[src/rtl/mcs4_timing_pkg.sv]
// Shared constants for the MCS-4 timing board: subcycle indices, default phase
// widths and the hold handshake state type.
package mcs4_timing_pkg;

    localparam int SUBCYCLES = 8;

    localparam int A1 = 0;
    localparam int A2 = 1;
    localparam int A3 = 2;
    localparam int M1 = 3;
    localparam int M2 = 4;
    localparam int X1 = 5;
    localparam int X2 = 6;
    localparam int X3 = 7;

    // Default widths give a 68-sysclk subcycle, about 735 kHz from 50 MHz.
    localparam int DEF_CLK1_W = 19;
    localparam int DEF_GAP1_W = 15;
    localparam int DEF_CLK2_W = 19;
    localparam int DEF_GAP2_W = 15;

    typedef logic [SUBCYCLES-1:0] subcycle_t;

    typedef enum logic {
        RUNNING = 1'b0,
        HOLDING = 1'b1
    } hold_state_e;

    function automatic subcycle_t rotate_subcycle(input subcycle_t s);
        return {s[SUBCYCLES-2:0], s[SUBCYCLES-1]};
    endfunction

endpackage

[src/rtl/timing_sequencer_phase_gen.sv]
// Subcycle phase counter: produces registered clk1/clk2, their next-edge values
// for the parent's decode, and the end-of-subcycle indication.
module phase_gen
    import mcs4_timing_pkg::*;
#(
    parameter int CLK1_W = DEF_CLK1_W,
    parameter int GAP1_W = DEF_GAP1_W,
    parameter int CLK2_W = DEF_CLK2_W,
    parameter int GAP2_W = DEF_GAP2_W
) (
    input  logic sysclk,
    input  logic poc,
    input  logic freeze,
    output logic clk1_nxt,
    output logic clk2_nxt,
    output logic clk1,
    output logic clk2,
    output logic end_of_subcycle
);

    localparam int P  = CLK1_W + GAP1_W + CLK2_W + GAP2_W;
    localparam int CW = $clog2(P);

    localparam logic [CW-1:0] LAST     = CW'(P - 1);
    localparam logic [CW-1:0] CLK1_END = CW'(CLK1_W);
    localparam logic [CW-1:0] CLK2_BEG = CW'(CLK1_W + GAP1_W);
    localparam logic [CW-1:0] CLK2_END = CW'(CLK1_W + GAP1_W + CLK2_W);

    if (CLK1_W < 1 || GAP1_W < 1 || CLK2_W < 1 || GAP2_W < 1) begin : g_bad_widths
        $error("phase_gen: every phase width must be at least 1");
    end

    logic          active_q, active_d;
    logic [CW-1:0] cnt_q, cnt_d;

    // Inactive means reset or hold: the first active edge starts at count 0
    // with clk1 already high, so no latency is added after release.
    always_comb begin
        // NOTE: every combinational output gets a default first so no latch is inferred.
        active_d = active_q;
        cnt_d    = cnt_q;
        if (freeze) begin
            active_d = 1'b0;
            cnt_d    = '0;
        end else if (!active_q) begin
            active_d = 1'b1;
            cnt_d    = '0;
        end else if (cnt_q == LAST) begin
            cnt_d = '0;
        end else begin
            cnt_d = cnt_q + 1'b1;
        end
    end

    assign clk1_nxt        = active_d && (cnt_d < CLK1_END);
    assign clk2_nxt        = active_d && (cnt_d >= CLK2_BEG) && (cnt_d < CLK2_END);
    assign end_of_subcycle = active_q && (cnt_q == LAST);

    always_ff @(posedge sysclk) begin
        // NOTE: state registers use non-blocking assignments so every flop samples pre-edge values.
        if (poc) begin
            active_q <= 1'b0;
            cnt_q    <= '0;
            clk1     <= 1'b0;
            clk2     <= 1'b0;
        end else begin
            active_q <= active_d;
            cnt_q    <= cnt_d;
            clk1     <= clk1_nxt;
            clk2     <= clk2_nxt;
        end
    end

endmodule

[src/rtl/timing_sequencer.sv]
// MCS-4 timing sequencer: two-phase clocks, the A1..X3 one-hot subcycle ring,
// registered phase strobes, sync, and the X3-boundary hold handshake.
module timing_sequencer
    import mcs4_timing_pkg::*;
#(
    parameter int CLK1_W = DEF_CLK1_W,
    parameter int GAP1_W = DEF_GAP1_W,
    parameter int CLK2_W = DEF_CLK2_W,
    parameter int GAP2_W = DEF_GAP2_W
) (
    input  logic       sysclk,
    input  logic       poc,
    input  logic       hold_req,
    output logic       hold_ack,
    output logic       clk1,
    output logic       clk2,
    output logic [7:0] state,
    output logic       a12,
    output logic       a22,
    output logic       a32,
    output logic       m12,
    output logic       m22,
    output logic       x12,
    output logic       x22,
    output logic       x32,
    output logic       m11,
    output logic       x11,
    output logic       x21,
    output logic       x31,
    output logic       m12_m22_clk1_m11_m12,
    output logic       sync
);

    localparam subcycle_t RING_RESET = SUBCYCLES'(1);

    logic        clk1_nxt;
    logic        clk2_nxt;
    logic        end_of_subcycle;
    logic        freeze;
    subcycle_t   state_q, state_d;
    hold_state_e hold_q, hold_d;
    logic        m11_d, m12_d, m22_d, comp_d;

    phase_gen #(
        .CLK1_W(CLK1_W),
        .GAP1_W(GAP1_W),
        .CLK2_W(CLK2_W),
        .GAP2_W(GAP2_W)
    ) u_phase_gen (
        .sysclk         (sysclk),
        .poc            (poc),
        .freeze         (freeze),
        .clk1_nxt       (clk1_nxt),
        .clk2_nxt       (clk2_nxt),
        .clk1           (clk1),
        .clk2           (clk2),
        .end_of_subcycle(end_of_subcycle)
    );

    // The ring rotates on every wrap; entering hold from X3 therefore lands in A1.
    always_comb begin
        state_d = state_q;
        hold_d  = hold_q;
        freeze  = 1'b0;
        if (end_of_subcycle) begin
            state_d = rotate_subcycle(state_q);
        end
        case (hold_q)
            RUNNING: begin
                if (end_of_subcycle && state_q[X3] && hold_req) begin
                    hold_d = HOLDING;
                    freeze = 1'b1;
                end
            end
            HOLDING: begin
                if (hold_req) begin
                    freeze = 1'b1;
                end else begin
                    hold_d = RUNNING;
                end
            end
        endcase
    end

    assign m11_d  = state_d[M1] & clk1_nxt;
    assign m12_d  = state_d[M1] & clk2_nxt;
    assign m22_d  = state_d[M2] & clk2_nxt;
    assign comp_d = m12_d | m22_d | (clk1_nxt & ~(m11_d | m12_d));

    always_ff @(posedge sysclk) begin
        if (poc) begin
            state_q              <= RING_RESET;
            hold_q               <= RUNNING;
            a12                  <= 1'b0;
            a22                  <= 1'b0;
            a32                  <= 1'b0;
            m12                  <= 1'b0;
            m22                  <= 1'b0;
            x12                  <= 1'b0;
            x22                  <= 1'b0;
            x32                  <= 1'b0;
            m11                  <= 1'b0;
            x11                  <= 1'b0;
            x21                  <= 1'b0;
            x31                  <= 1'b0;
            m12_m22_clk1_m11_m12 <= 1'b0;
            sync                 <= 1'b0;
        end else begin
            state_q              <= state_d;
            hold_q               <= hold_d;
            a12                  <= state_d[A1] & clk2_nxt;
            a22                  <= state_d[A2] & clk2_nxt;
            a32                  <= state_d[A3] & clk2_nxt;
            m12                  <= m12_d;
            m22                  <= m22_d;
            x12                  <= state_d[X1] & clk2_nxt;
            x22                  <= state_d[X2] & clk2_nxt;
            x32                  <= state_d[X3] & clk2_nxt;
            m11                  <= m11_d;
            x11                  <= state_d[X1] & clk1_nxt;
            x21                  <= state_d[X2] & clk1_nxt;
            x31                  <= state_d[X3] & clk1_nxt;
            m12_m22_clk1_m11_m12 <= comp_d;
            sync                 <= state_d[X3];
        end
    end

    assign state    = state_q;
    assign hold_ack = (hold_q == HOLDING);

endmodule
[config.mk]
export PLATFORM = ihp-sg13g2
export DESIGN_NAME = timing_sequencer
export DESIGN_NICKNAME = d
export VERILOG_FILES = /design/src/rtl/mcs4_timing_pkg.sv /design/src/rtl/timing_sequencer_phase_gen.sv /design/src/rtl/timing_sequencer.sv
export SDC_FILE = /design/constraint.sdc
export NUM_CORES = 1
export LEC_CHECK = 0
export BUFFER_PORTS_ARGS = -buffer_cell sg13g2_buf_2
export CAP_MARGIN = 20
export CORE_MARGIN = 22
export CORE_UTILIZATION = 40
export CTS_CLUSTER_DIAMETER = 100
export DETAILED_ROUTE_END_ITERATION = 10
export GPL_TIMING_DRIVEN = 1
export MAX_ROUTING_LAYER = Metal4
export PLACE_DENSITY = 0.61
export SLEW_MARGIN = 0
export SYNTH_ARGS = -nofsm -noshare
export SYNTH_HDL_FRONTEND = slang
export SYNTH_SLANG_ARGS = --single-unit
[constraint.sdc]
create_clock -name sysclk -period 1.91 [get_ports sysclk]
set_clock_uncertainty 0.15 [all_clocks]
set_input_delay 0.2865 -clock sysclk [delete_from_list [all_inputs] [get_ports sysclk]]
set_output_delay 0.2865 -clock sysclk [all_outputs]
set_load 0.005 [all_outputs]
==> results of run 1 <==
-- sequential cells by signal, indices dropped and copies added, names as in the netlist --
register / flops
x11: 1
x12: 1
x32: 1
a12: 1
m12: 1
m12_m22_clk1_m11_m12: 1
sync: 1
u_phase_gen.clk1: 1
m11: 1
x21: 1
u_phase_gen.active_q: 1
m22: 1
u_phase_gen.clk2: 1
x31: 1
x22: 1
u_phase_gen.cnt_q: 7
hold_ack: 1
a22: 1
state: 7
a32: 1
-- stage by stage --
stage	total power [W]	instance area, sq um	instances	worst slack [ns]
after global placement	0.000944	3130	203	0.218
after detailed placement	0.000944	3130	203	0.202
final	0.00125	3260	212	0.196
after CTS	0.00127	3260	212	0.190
after global routing	0.00130	3260	212	0.0534
after floorplan	0.000935	2940	175	0.393
-- cell type report --
cell class	count	area share
Inverter	8	0.0134
Tie cell	32	0.0712
Timing Repair Buffer	35	0.0929
Clock buffer	9	0.0401
Multi-Input combinational cell	96	0.302
Sequential cell	32	0.481
-- cell families (layout without fill, tap and decap cells) --
group | after synthesis | in the layout
and+or+nand+nor | 68 | 68
xor gates and xnor gates | 4 | 4
DFF | 32 | 32
other | 1 | 32
muxes | 4 | 4
AOI/OAI and AO/OA | 20 | 20
buffers and inverters | 15 | 52
-- path summary, 6_finish.rpt --
check	slack [ns]	to	start	cells after the start
worst min-delay path	0.10	hold_ack$_SDFF_PP0_	poc	2
worst min register to register	0.19	u_phase_gen.cnt_q[1]$_SDFF_PP0_	u_phase_gen.cnt_q[1]$_SDFF_PP0_	2
worst max-delay path	0.20	m12_m22_clk1_m11_m12$_SDFF_PP0_	u_phase_gen.cnt_q[1]$_SDFF_PP0_	7
worst max register to register	0.20	m12_m22_clk1_m11_m12$_SDFF_PP0_	u_phase_gen.cnt_q[1]$_SDFF_PP0_	7
-- power breakdown --
| group | internal (W) | switching, W |
|---|---|---|
| Sequential | 0.000906 | 0.00000312 |
| Clock | 0.000172 | 0.000146 |
| Combinational | 0.00000888 | 0.0000172 |
-- worst reg2reg max path, stage delays in order, from the launching register on --
cell and delay (ns):
dfrbpq_1 0.20, buf_1 0.14, nand3_1 0.20, o21ai_1 0.18, and2_1 0.13, a21o_2 0.11, nand4_1 0.32, o21ai_1 0.15
-- metal layers --
layer	global-route usage	share of wire	vias to the layer above
Metal1	-	-	614
Metal2	0.108	0.53	510
Metal3	0.0700	0.46	15
Metal4	0	0.016	0
Metal5	-	0	-
-- cell usage in the layout (no fill, tap or decap), types with 2 or more instances in the layout --
cell type  count
and3_1         3
dfrbpq_1      32
tiehi         32
mux2_1         4
buf_1          8
nand2_1        8
nor2_1        17
nor2b_1        2
a21oi_1        5
or2_1          3
and2_1        10
buf_2         27
a221oi_1       2
nand3_1        3
nor3_1         7
a21o_2         2
or3_1          2
nand4_1        3
a21o_1         4
buf_4          9
xnor2_1        3
nand2b_1       4
o21ai_1        6
inv_1          8
==> impl_metrics.sql, run 1 <==
INSERT INTO impl_metrics (metric_group, metric, value, unit) VALUES
('synth', 'synth.most_common_cell', 'dfrbpq_1', ''),
('synth', 'top_post_synthesis_cells_by_area', 'dfrbpq_1, nor2_1, and2_1', ''),
('final_layout', 'multiInputGateArea', '983', 'sq um'),
('run_status', 'status', 'complete, no violations', ''),
('setup_path', 'critical_path.slowest_cell', 'nand4_1', ''),
('grt', 'grtUsageTotal', '0.0603', ''),
('setup_path', 'startpoint_type', 'flop', ''),
('floorplan', 'start_util', '0.416', ''),
('sta', 'setup_total_negative_slack', '0', 'ns'),
('final_layout', 'finalCoreUtilization', '0.500', ''),
('sta', 'max_clock_freq', '0.583', 'GHz'),
('detailed_routing', 'drt-wirelength-per-cell', '21.9', 'um'),
('synth', 'synth-compound-area-share', '0.0810', ''),
('grt', 'grt_max_degree', '9', ''),
('detailed_routing', 'metal4RoutedLength', '73', 'um'),
('sta', 'number_of_max_fanout_violations_in_the_final_report', '0', ''),
('setup_path', 'end_kind', 'flop', ''),
('synth', 'synth-simple-area-share', '0.234', ''),
('sta', 'finish_stage_setup_viols', '0', ''),
('setup_path', 'critical_path_class', 'flop to flop', ''),
('synth', 'main_combinational_cell_family_by_area_after_synthesis', 'simple AND/OR/NAND/NOR gates', ''),
('floorplan', 'top_level_ports', '28', ''),
('setup_path', 'critical_path_buf_inv_count', '1', ''),
('synth', 'synthesis.yosys.warnings', '1', ''),
('synth', 'synth_top_cell_by_area', 'dfrbpq_1', ''),
('run', 'drv.max_cap_violation_count', '0', ''),
('clock_tree', 'cts.sinks', '32', ''),
('synth', 'synth.cell_area', '0.00271', 'sq mm'),
('detailed_routing', 'vias_after_detailed_routing', '1139', ''),
('floorplan', 'chipWidth', '126', 'um'),
('sta', 'period_minus_slack', '1.71', 'ns'),
('clock_tree', 'postCtsSetupRepairBufs', '0', ''),
('floorplan', 'num_tapcells', '0', ''),
('clock_tree', 'clkSlewWorstSetupHoldPaths', '0.04', 'ns'),
('synth', 'yosysSeqAreaShare', '0.578', ''),
('synth', 'ys_types', '33', ''),
('power', 'power.density_cell_area', '384', 'mW/mm^2'),
('min_path', 'path_class_of_the_lowest_slack_min_delay_path', 'primary input to flop', ''),
('final_layout', 'areaGrowthSynthToFinish', '20.3', '%'),
('floorplan', 'core', '0.00652', 'sq mm'),
('synth', 'yosys_register_bits', '32', ''),
('grt', 'grt_overflow', '0', ''),
('final_layout', 'insertedDiodeCount', '0', ''),
('setup_path', 'crit_chain', 'buf_1 > nand3_1 > o21ai_1 > and2_1 > a21o_2 > nand4_1 > o21ai_1', ''),
('detailed_routing', 'detail-route-antenna-nets', '0', ''),
('clock_tree', 'clk_path_buf_depth', '2', ''),
('final_layout', 'fillers', '392', ''),
('clock_tree', 'clk_latency', '0.22', 'ns'),
('placed_design', 'portBuffers', '27', ''),
('synth', 'post_synth_mux_area_share', '0.0268', ''),
('clock_tree', 'cts_max_level', '3', ''),
('floorplan', 'die-area', '0.0160', 'sq mm'),
('sta', 'layout_worst_path_cycle_share', '0.897', ''),
('synth', 'synth_flop_cell', 'dfrbpq_1', ''),
('sta', 'tightest_slew', '0.376', 'ns'),
('clock_tree', 'cts_hold_buffers', '0', ''),
('detailed_routing', 'drtIter0Drc', '50', ''),
('setup_path', 'worst_path_most_repeated_cell', 'o21ai_1', ''),
('power', 'power_leakage', '214', 'nW'),
('detailed_routing', 'postRouteWirelength', '4640', 'um'),
('setup_path', 'timing.critical_path.arrival', '1.65', 'ns'),
('synth', 'netlist_instances', '144', ''),
('final_layout', 'final_net_count', '217', ''),
('detailed_routing', 'metal3_wirelength', '2130', 'um'),
('sta', 'timing.max_slew.rel_slack', '0.850', ''),
('synth', 'yosysTopAreaCellShare', '0.578', ''),
('placed_design', 'hpwl', '3620', 'um'),
('detailed_routing', 'route.detailed.vias_per_inst', '5.37', ''),
('setup_path', 'critical_path.top_delay_family', 'simple AND/OR/NAND/NOR gates', ''),
('floorplan', 'core.rowCount', '21', ''),
('power', 'power.ir.vdd_worst', '2390', 'uV');
(Power assumes the default switching activity.)
==> inputs of run 2 (changes only) <==
--- a/config.mk
+++ b/config.mk
@@ -13,8 +13,9 @@
 export DETAILED_ROUTE_END_ITERATION = 10
 export GPL_TIMING_DRIVEN = 1
 export MAX_ROUTING_LAYER = Metal4
-export PLACE_DENSITY = 0.61
+export PLACE_DENSITY = 0.62
 export SLEW_MARGIN = 0
 export SYNTH_ARGS = -nofsm -noshare
 export SYNTH_HDL_FRONTEND = slang
+export SYNTH_HIERARCHICAL = 1
 export SYNTH_SLANG_ARGS = --single-unit
==> impl_metrics.sql, run 2 <==
INSERT INTO impl_metrics (metric_group, metric, value, unit) VALUES
('sta', 'timing.max_slew.rel_slack', '0.889', ''),
('clock_tree', 'tritoncts', 'done', ''),
('setup_path', 'worst_ep_required_time', '1.84', 'ns'),
('sta', 'layout_worst_path_cycle_share', '0.951', ''),
('placed_design', 'placed_cell_area', '0.00302', 'sq mm'),
('power', 'power_leakage', '191', 'nW'),
('sta', 'hold_viol_final', '0', ''),
('clock_tree', 'clkSlewWorstSetupHoldPaths', '0.04', 'ns'),
('synth', 'ys_types', '28', ''),
('clock_tree', 'cts.sinks', '32', ''),
('sta', 'setup_total_negative_slack', '0', 'ns'),
('clock_tree', 'clk_latency', '0.22', 'ns'),
('synth', 'synth_common_cells', 'dfrbpq_1, and2_1, nand2_1', ''),
('synth', 'yosys_register_bits', '32', ''),
('detailed_routing', 'vias_after_detailed_routing', '1078', ''),
('detailed_routing', 'route.detailed.vias_per_inst', '5.26', ''),
('detailed_routing', 'drt_pre_antenna_iters', '4', ''),
('min_path', 'path_class_of_the_lowest_slack_min_delay_path', 'primary input to flop', ''),
('power', 'power.density_cell_area', '392', 'mW/mm^2'),
('clock_tree', 'root_buffer', 'buf_4', ''),
('sta', 'holdWs', '0.102', 'ns'),
('sta', 'slew_violations', '0', ''),
('grt', 'first_global_vias', '1145', ''),
('setup_path', 'startpoint_type', 'flop', ''),
('sta', 'finish_stage_setup_viols', '0', ''),
('final_layout', 'finalCoreUtilization', '0.531', ''),
('final_layout', 'final_layout_size_suffix_gt1_frac', '0.234', ''),
('synth', 'yosysSeqAreaShare', '0.612', ''),
('floorplan', 'start_util', '0.425', ''),
('clock_tree', 'cts_buffers', '9', ''),
('final_layout', 'post-route-cell-area', '0.00320', 'sq mm'),
('detailed_routing', 'metal3_wirelength', '1990', 'um'),
('sta', 'final.setup.worst_slack', '0.0931', 'ns'),
('setup_path', 'critical_path.max_fanout', '6', ''),
('floorplan', 'num_tapcells', '0', ''),
('final_layout', 'multiInputGateArea', '911', 'sq um'),
('floorplan', 'core.rowCount', '20', ''),
('synth', 'synth_top_cell_by_area', 'dfrbpq_1', ''),
('detailed_routing', 'route.layer.metal2.wl', '2320', 'um'),
('setup_path', 'end_kind', 'flop', ''),
('placed_design', 'portBuffers', '27', ''),
('synth', 'yosysTopAreaCellShare', '0.612', ''),
('grt', 'grt_pass1_wl', '7160', 'um'),
('final_layout', 'insertedDiodeCount', '0', ''),
('floorplan', 'core', '0.00602', 'sq mm'),
('synth', 'synthesis.yosys.warnings', '4', ''),
('synth', 'synth_flop_cell', 'dfrbpq_1', ''),
('setup_path', 'critical_path_class', 'flop to flop', ''),
('run_status', 'status', 'complete, no violations', ''),
('setup_path', 'timing.critical_path.arrival', '1.75', 'ns'),
('synth', 'synth.cell_area', '0.00256', 'sq mm'),
('detailed_routing', 'drtIter0Drc', '38', ''),
('placed_design', 'hpwl', '3460', 'um'),
('detailed_routing', 'detail_route.drc_violations', '0', ''),
('detailed_routing', 'metal4RoutedLength', '186', 'um'),
('placed_design', 'dpl_worst_slack', '0.0282', 'ns'),
('final_layout', 'fillers', '344', ''),
('final_layout', 'layout.area.seq', '0.00157', 'sq mm'),
('run', 'drv.max_cap_violation_count', '0', ''),
('grt', 'grt_max_degree', '9', ''),
('synth', 'synth.most_common_cell', 'dfrbpq_1', ''),
('sta', 'max_clock_freq', '0.550', 'GHz'),
('grt', 'grt_overflow', '0', ''),
('grt', 'grtUsageTotal', '0.0608', ''),
('floorplan', 'chipWidth', '124', 'um'),
('sta', 'tightest_slew', '0.279', 'ns'),
('placed_design', 'gpl.final_weighted_congestion', '0.644', ''),
('sta', 'number_of_max_fanout_violations_in_the_final_report', '0', ''),
('synth', 'netlist_instances', '129', ''),
('sta', 'period_minus_slack', '1.82', 'ns'),
('final_layout', 'layout_common_cells', 'tiehi, dfrbpq_1, buf_2, and2_1, buf_1', ''),
('floorplan', 'die-area', '0.0154', 'sq mm'),
('clock_tree', 'cts_max_level', '3', ''),
('detailed_routing', 'postRouteWirelength', '4500', 'um'),
('final_layout', 'final_common_cell', 'tiehi', ''),
('final_layout', 'final_net_count', '210', ''),
('synth', 'synthesis.area_per_instance', '19.9', 'sq um'),
('grt', 'antenna_found_initial', '0', ''),
('floorplan', 'top_level_ports', '28', ''),
('power', 'power.ir.vdd_worst', '6240', 'uV'),
('detailed_routing', 'detail-route-antenna-nets', '0', ''),
('final_layout', 'areaGrowthSynthToFinish', '24.9', '%'),
('clock_tree', 'clk_path_buf_depth', '2', ''),
('synth', 'top_post_synthesis_cells_by_area', 'dfrbpq_1, and2_1, nand2_1', ''),
('floorplan', 'die_h', '124', 'um'),
('detailed_routing', 'drt-wirelength-per-cell', '22.0', 'um');
==> run 2: cell types whose count changed after synthesis, moves of 4 or more <==
cell / delta
a21o_1: -4
and2_1: +5
inv_1: -6
mux2_1: -4
nand2b_1: +4
nor2_1: -11
nor2b_1: +5
==> run 2: layer usage <==
layer	part of all wire	track usage	vias to the layer above
Metal2	0.52	0.112	463
Metal5	0	-	-
Metal3	0.44	0.0682	34
Metal4	0.041	0	0
Metal1	-	-	581
==> run 2: path summary, 6_finish.rpt <==
kind / from / to / slack, ns / cells after the start
setup / recovery: u_phase_gen/cnt_q[6]$_SDFF_PP0_ / m12_m22_clk1_m11_m12$_SDFF_PP0_ / 0.09 / 12
hold reg to reg: state[2]$_SDFF_PP0_ / state[2]$_SDFF_PP0_ / 0.19 / 2
hold / removal: poc / u_phase_gen/cnt_q[6]$_SDFF_PP0_ / 0.10 / 2
setup reg to reg: u_phase_gen/cnt_q[6]$_SDFF_PP0_ / m12_m22_clk1_m11_m12$_SDFF_PP0_ / 0.09 / 12
==> run 2: timing repair <==
| action | CTS | global route |
|---|---|---|
| hold endpoints to repair | 0 | 0 |
| setup endpoints to repair | 0 | 9 |
| setup buffers | 0 | 6 |
| hold buffers | 0 | 0 |
| gates resized for setup | 0 | 2 |
==> run 2: metrics by stage <==
step	std cells	total power, W
after floorplan	159	0.000934
after global placement	190	0.000940
after detailed placement	190	0.000941
after CTS	199	0.00126
after global routing	205	0.00129
final	205	0.00125
==> run 2: cell families after synthesis <==
group | synth area share
AND/OR/NAND/NOR | 0.236
flip-flops | 0.612
AO/OA/AOI/OAI | 0.0630
buffers and inverters | 0.0375
XOR/XNOR | 0.0227
multiplexers | 0.0234
other | 0.00567
==> run 2: power by group <==
part | internal (W) | switching [W]
Clock | 0.000172 | 0.000149
Sequential | 0.000906 | 0.00000324
Combinational | 0.00000746 | 0.0000161
Total | 0.00108 | 0.000169
==> run 2: critical path: stages, from the launching register on <==
cell,delay (ns)
dfrbpq_2,0.22
nor2b_1,0.12
and2_1,0.12
and3_2,0.15
a21oi_1,0.07
nor2b_2,0.08
nand2b_2,0.11
or2_1,0.07
nand4_1,0.18
nor3_2,0.12
nor2b_2,0.17
o21ai_1,0.07
o21ai_1,0.05
==> run 2: cell type report <==
class,count,share of cell area
clock buffers,9,0.0408
inverters,2,0.00340
multi-input cells,89,0.285
flip-flops and latches,32,0.490
tie cells,32,0.0726
repair buffers,41,0.108
==> inputs of run 3 (changes only) <==
--- a/config.mk
+++ b/config.mk
@@ -13,7 +13,7 @@
 export DETAILED_ROUTE_END_ITERATION = 10
 export GPL_TIMING_DRIVEN = 1
 export MAX_ROUTING_LAYER = Metal4
-export PLACE_DENSITY = 0.62
+export PLACE_DENSITY = 0.68
 export SLEW_MARGIN = 0
 export SYNTH_ARGS = -nofsm -noshare
 export SYNTH_HDL_FRONTEND = slang
==> impl_metrics.sql, run 3 (synthesis results as in run 2) <==
INSERT INTO impl_metrics (metric_group, metric, value, unit) VALUES
('clock_tree', 'cts.sinks', '32', ''),
('sta', 'setup_total_negative_slack', '0', 'ns'),
('sta', 'tightest_slew', '0.246', 'ns'),
('power', 'pwr-share-comb', '0.020', ''),
('sta', 'slew_violations', '0', ''),
('detailed_routing', 'drt_pre_antenna_iters', '4', ''),
('final_layout', 'insertedDiodeCount', '0', ''),
('detailed_routing', 'drt-wirelength-per-cell', '21.7', 'um'),
('floorplan', 'core', '0.00602', 'sq mm'),
('setup_path', 'critical_path.reg2reg.startpoint', 'u_phase_gen/cnt_q[6]$_SDFF_PP0_', ''),
('placed_design', 'dpl_worst_slack', '0.0717', 'ns'),
('setup_path', 'worst_ep_required_time', '1.85', 'ns'),
('setup_path', 'timing.critical_path.arrival', '1.70', 'ns'),
('sta', 'grt_setup_unrepaired', 'no', ''),
('power', 'net-switching-power', '0.000162', 'W'),
('clock_tree', 'tritoncts', 'done', ''),
('placed_design', 'hpwl', '3420', 'um'),
('sta', 'hold_viol_final', '0', ''),
('power', 'netSwitchingFraction', '0.130', ''),
('sta', 'final.setup.worst_slack', '0.141', 'ns'),
('placed_design', 'placed_cell_area', '0.00303', 'sq mm'),
('clock_tree', 'cts_max_level', '3', ''),
('floorplan', 'die-area', '0.0154', 'sq mm'),
('grt', 'grt_overflow', '0', ''),
('floorplan', 'core.rowCount', '20', ''),
('floorplan', 'chipWidth', '124', 'um'),
('detailed_routing', 'drtIter0Drc', '92', ''),
('sta', 'finish_stage_setup_viols', '0', ''),
('setup_path', 'critical_path_class', 'flop to flop', ''),
('sta', 'holdWs', '0.0809', 'ns'),
('floorplan', 'top_level_ports', '28', ''),
('setup_path', 'worstSetupStartpoint', 'u_phase_gen/cnt_q[6]$_SDFF_PP0_', ''),
('grt', 'antenna_found_initial', '0', ''),
('power', 'power.density_cell_area', '393', 'mW/mm^2'),
('sta', 'period_minus_slack', '1.77', 'ns'),
('power', 'power_leakage', '191', 'nW'),
('min_path', 'path_class_of_the_lowest_slack_min_delay_path', 'primary input to flop', ''),
('power', 'power.ir.vdd_worst', '2280', 'uV'),
('setup_path', 'startpoint_type', 'flop', ''),
('final_layout', 'layout_common_cells', 'tiehi, dfrbpq_1, buf_2, and2_1, buf_1', ''),
('clock_tree', 'cts_buffers', '9', ''),
('final_layout', 'areaGrowthSynthToFinish', '23.9', '%'),
('placed_design', 'portBuffers', '27', ''),
('clock_tree', 'cts_hold_buffers', '0', ''),
('final_layout', 'final_layout_size_suffix_gt1_frac', '0.238', ''),
('clock_tree', 'clk_latency', '0.22', 'ns'),
('sta', 'number_of_max_fanout_violations_in_the_final_report', '0', ''),
('clock_tree', 'clk_path_buf_depth', '2', ''),
('detailed_routing', 'vias_after_detailed_routing', '1063', ''),
('final_layout', 'final_net_count', '207', ''),
('placed_design', 'gpl.final_weighted_congestion', '0.648', ''),
('sta', 'layout_worst_path_cycle_share', '0.926', ''),
('detailed_routing', 'postRouteWirelength', '4370', 'um'),
('floorplan', 'die_h', '124', 'um'),
('grt', 'grt_max_degree', '9', ''),
('floorplan', 'start_util', '0.425', ''),
('run_status', 'status', 'complete, no violations', ''),
('grt', 'grtUsageTotal', '0.0615', ''),
('min_path', 'timing.hold.worst.start', 'poc', ''),
('grt', 'first_global_vias', '1079', ''),
('setup_path', 'end_kind', 'flop', ''),
('clock_tree', 'root_buffer', 'buf_4', ''),
('sta', 'max_clock_freq', '0.565', 'GHz'),
('final_layout', 'final_common_cell', 'tiehi', ''),
('final_layout', 'post-route-cell-area', '0.00318', 'sq mm'),
('sta', 'timing.max_slew.rel_slack', '0.902', ''),
('run', 'drv.max_cap_violation_count', '0', ''),
('detailed_routing', 'detail-route-antenna-nets', '0', ''),
('clock_tree', 'clkSlewWorstSetupHoldPaths', '0.04', 'ns'),
('final_layout', 'finalCoreUtilization', '0.527', ''),
('detailed_routing', 'detail_route.drc_violations', '0', ''),
('detailed_routing', 'route.detailed.vias_per_inst', '5.26', ''),
('power', 'internal_power', '0.00109', 'W'),
('power', 'p_clk_frac', '0.252', ''),
('setup_path', 'critical_path.max_fanout', '6', ''),
('grt', 'grt_pass1_wl', '7110', 'um'),
('floorplan', 'num_tapcells', '0', ''),
('power', 'seq_power_share', '0.727', '');
## run 3: cell type report
type                    count  area [sq um]
tie cells                  32           232
clock buffers               9           131
multi-input cells          89           907
repair buffers             38           325
flip-flops and latches     32          1570
inverters                   2          10.9
fillers                   342          2850
## run 3: final timing paths
path / slack [ns] / cells past startpoint / endpoint
worst max register to register: 0.14 / 12 / m12_m22_clk1_m11_m12$_SDFF_PP0_
worst min register to register: 0.19 / 2 / state[2]$_SDFF_PP0_
worst max-delay path: 0.14 / 12 / m12_m22_clk1_m11_m12$_SDFF_PP0_
worst min-delay path: 0.08 / 2 / u_phase_gen/cnt_q[6]$_SDFF_PP0_
## run 3: critical path, stage by stage, from the launching register on
cell and delay, ns:
dfrbpq_2 0.22, nor2b_1 0.10, and2_2 0.12, and3_2 0.16, a21oi_1 0.08, nor2b_2 0.06
nand2b_1 0.11, or2_1 0.09, nand4_1 0.16, nor3_2 0.11, nor2b_2 0.17, o21ai_1 0.07
o21ai_1 0.05
## run 3: through the flow
stage          std cells  total power (W)
6_report             202          0.00125
2_1_floorplan        159         0.000934
3_3_place_gp         192         0.000941
3_5_place_dp         192         0.000941
4_1_cts              201          0.00126
5_1_grt              202          0.00130
## run 3: per-layer routing
| layer | track usage | wire [um] | vias to the layer above |
|---|---|---|---|
| Metal3 | 0.0664 | 1860 | 16 |
| Metal4 | 0 | 86 | 0 |
| Metal5 | - | 0 | - |
| Metal2 | 0.116 | 2430 | 472 |
| Metal1 | - | - | 575 |
## run 3: repair_timing
item,4_1_cts,5_1_grt
setup endpoints to repair,0,9
setup buffers,0,1
resized for setup,0,2
## run 3: power groups by stage
stage	registers (W)	clock network [W]	logic (W)
floorplan	0.000918	0	0.0000159
CTS	0.000907	0.000330	0.0000243
global placement	0.000917	0	0.0000241
finish	0.000907	0.000315	0.0000253
global route	0.000906	0.000362	0.0000293
detailed placement	0.000917	0	0.0000242
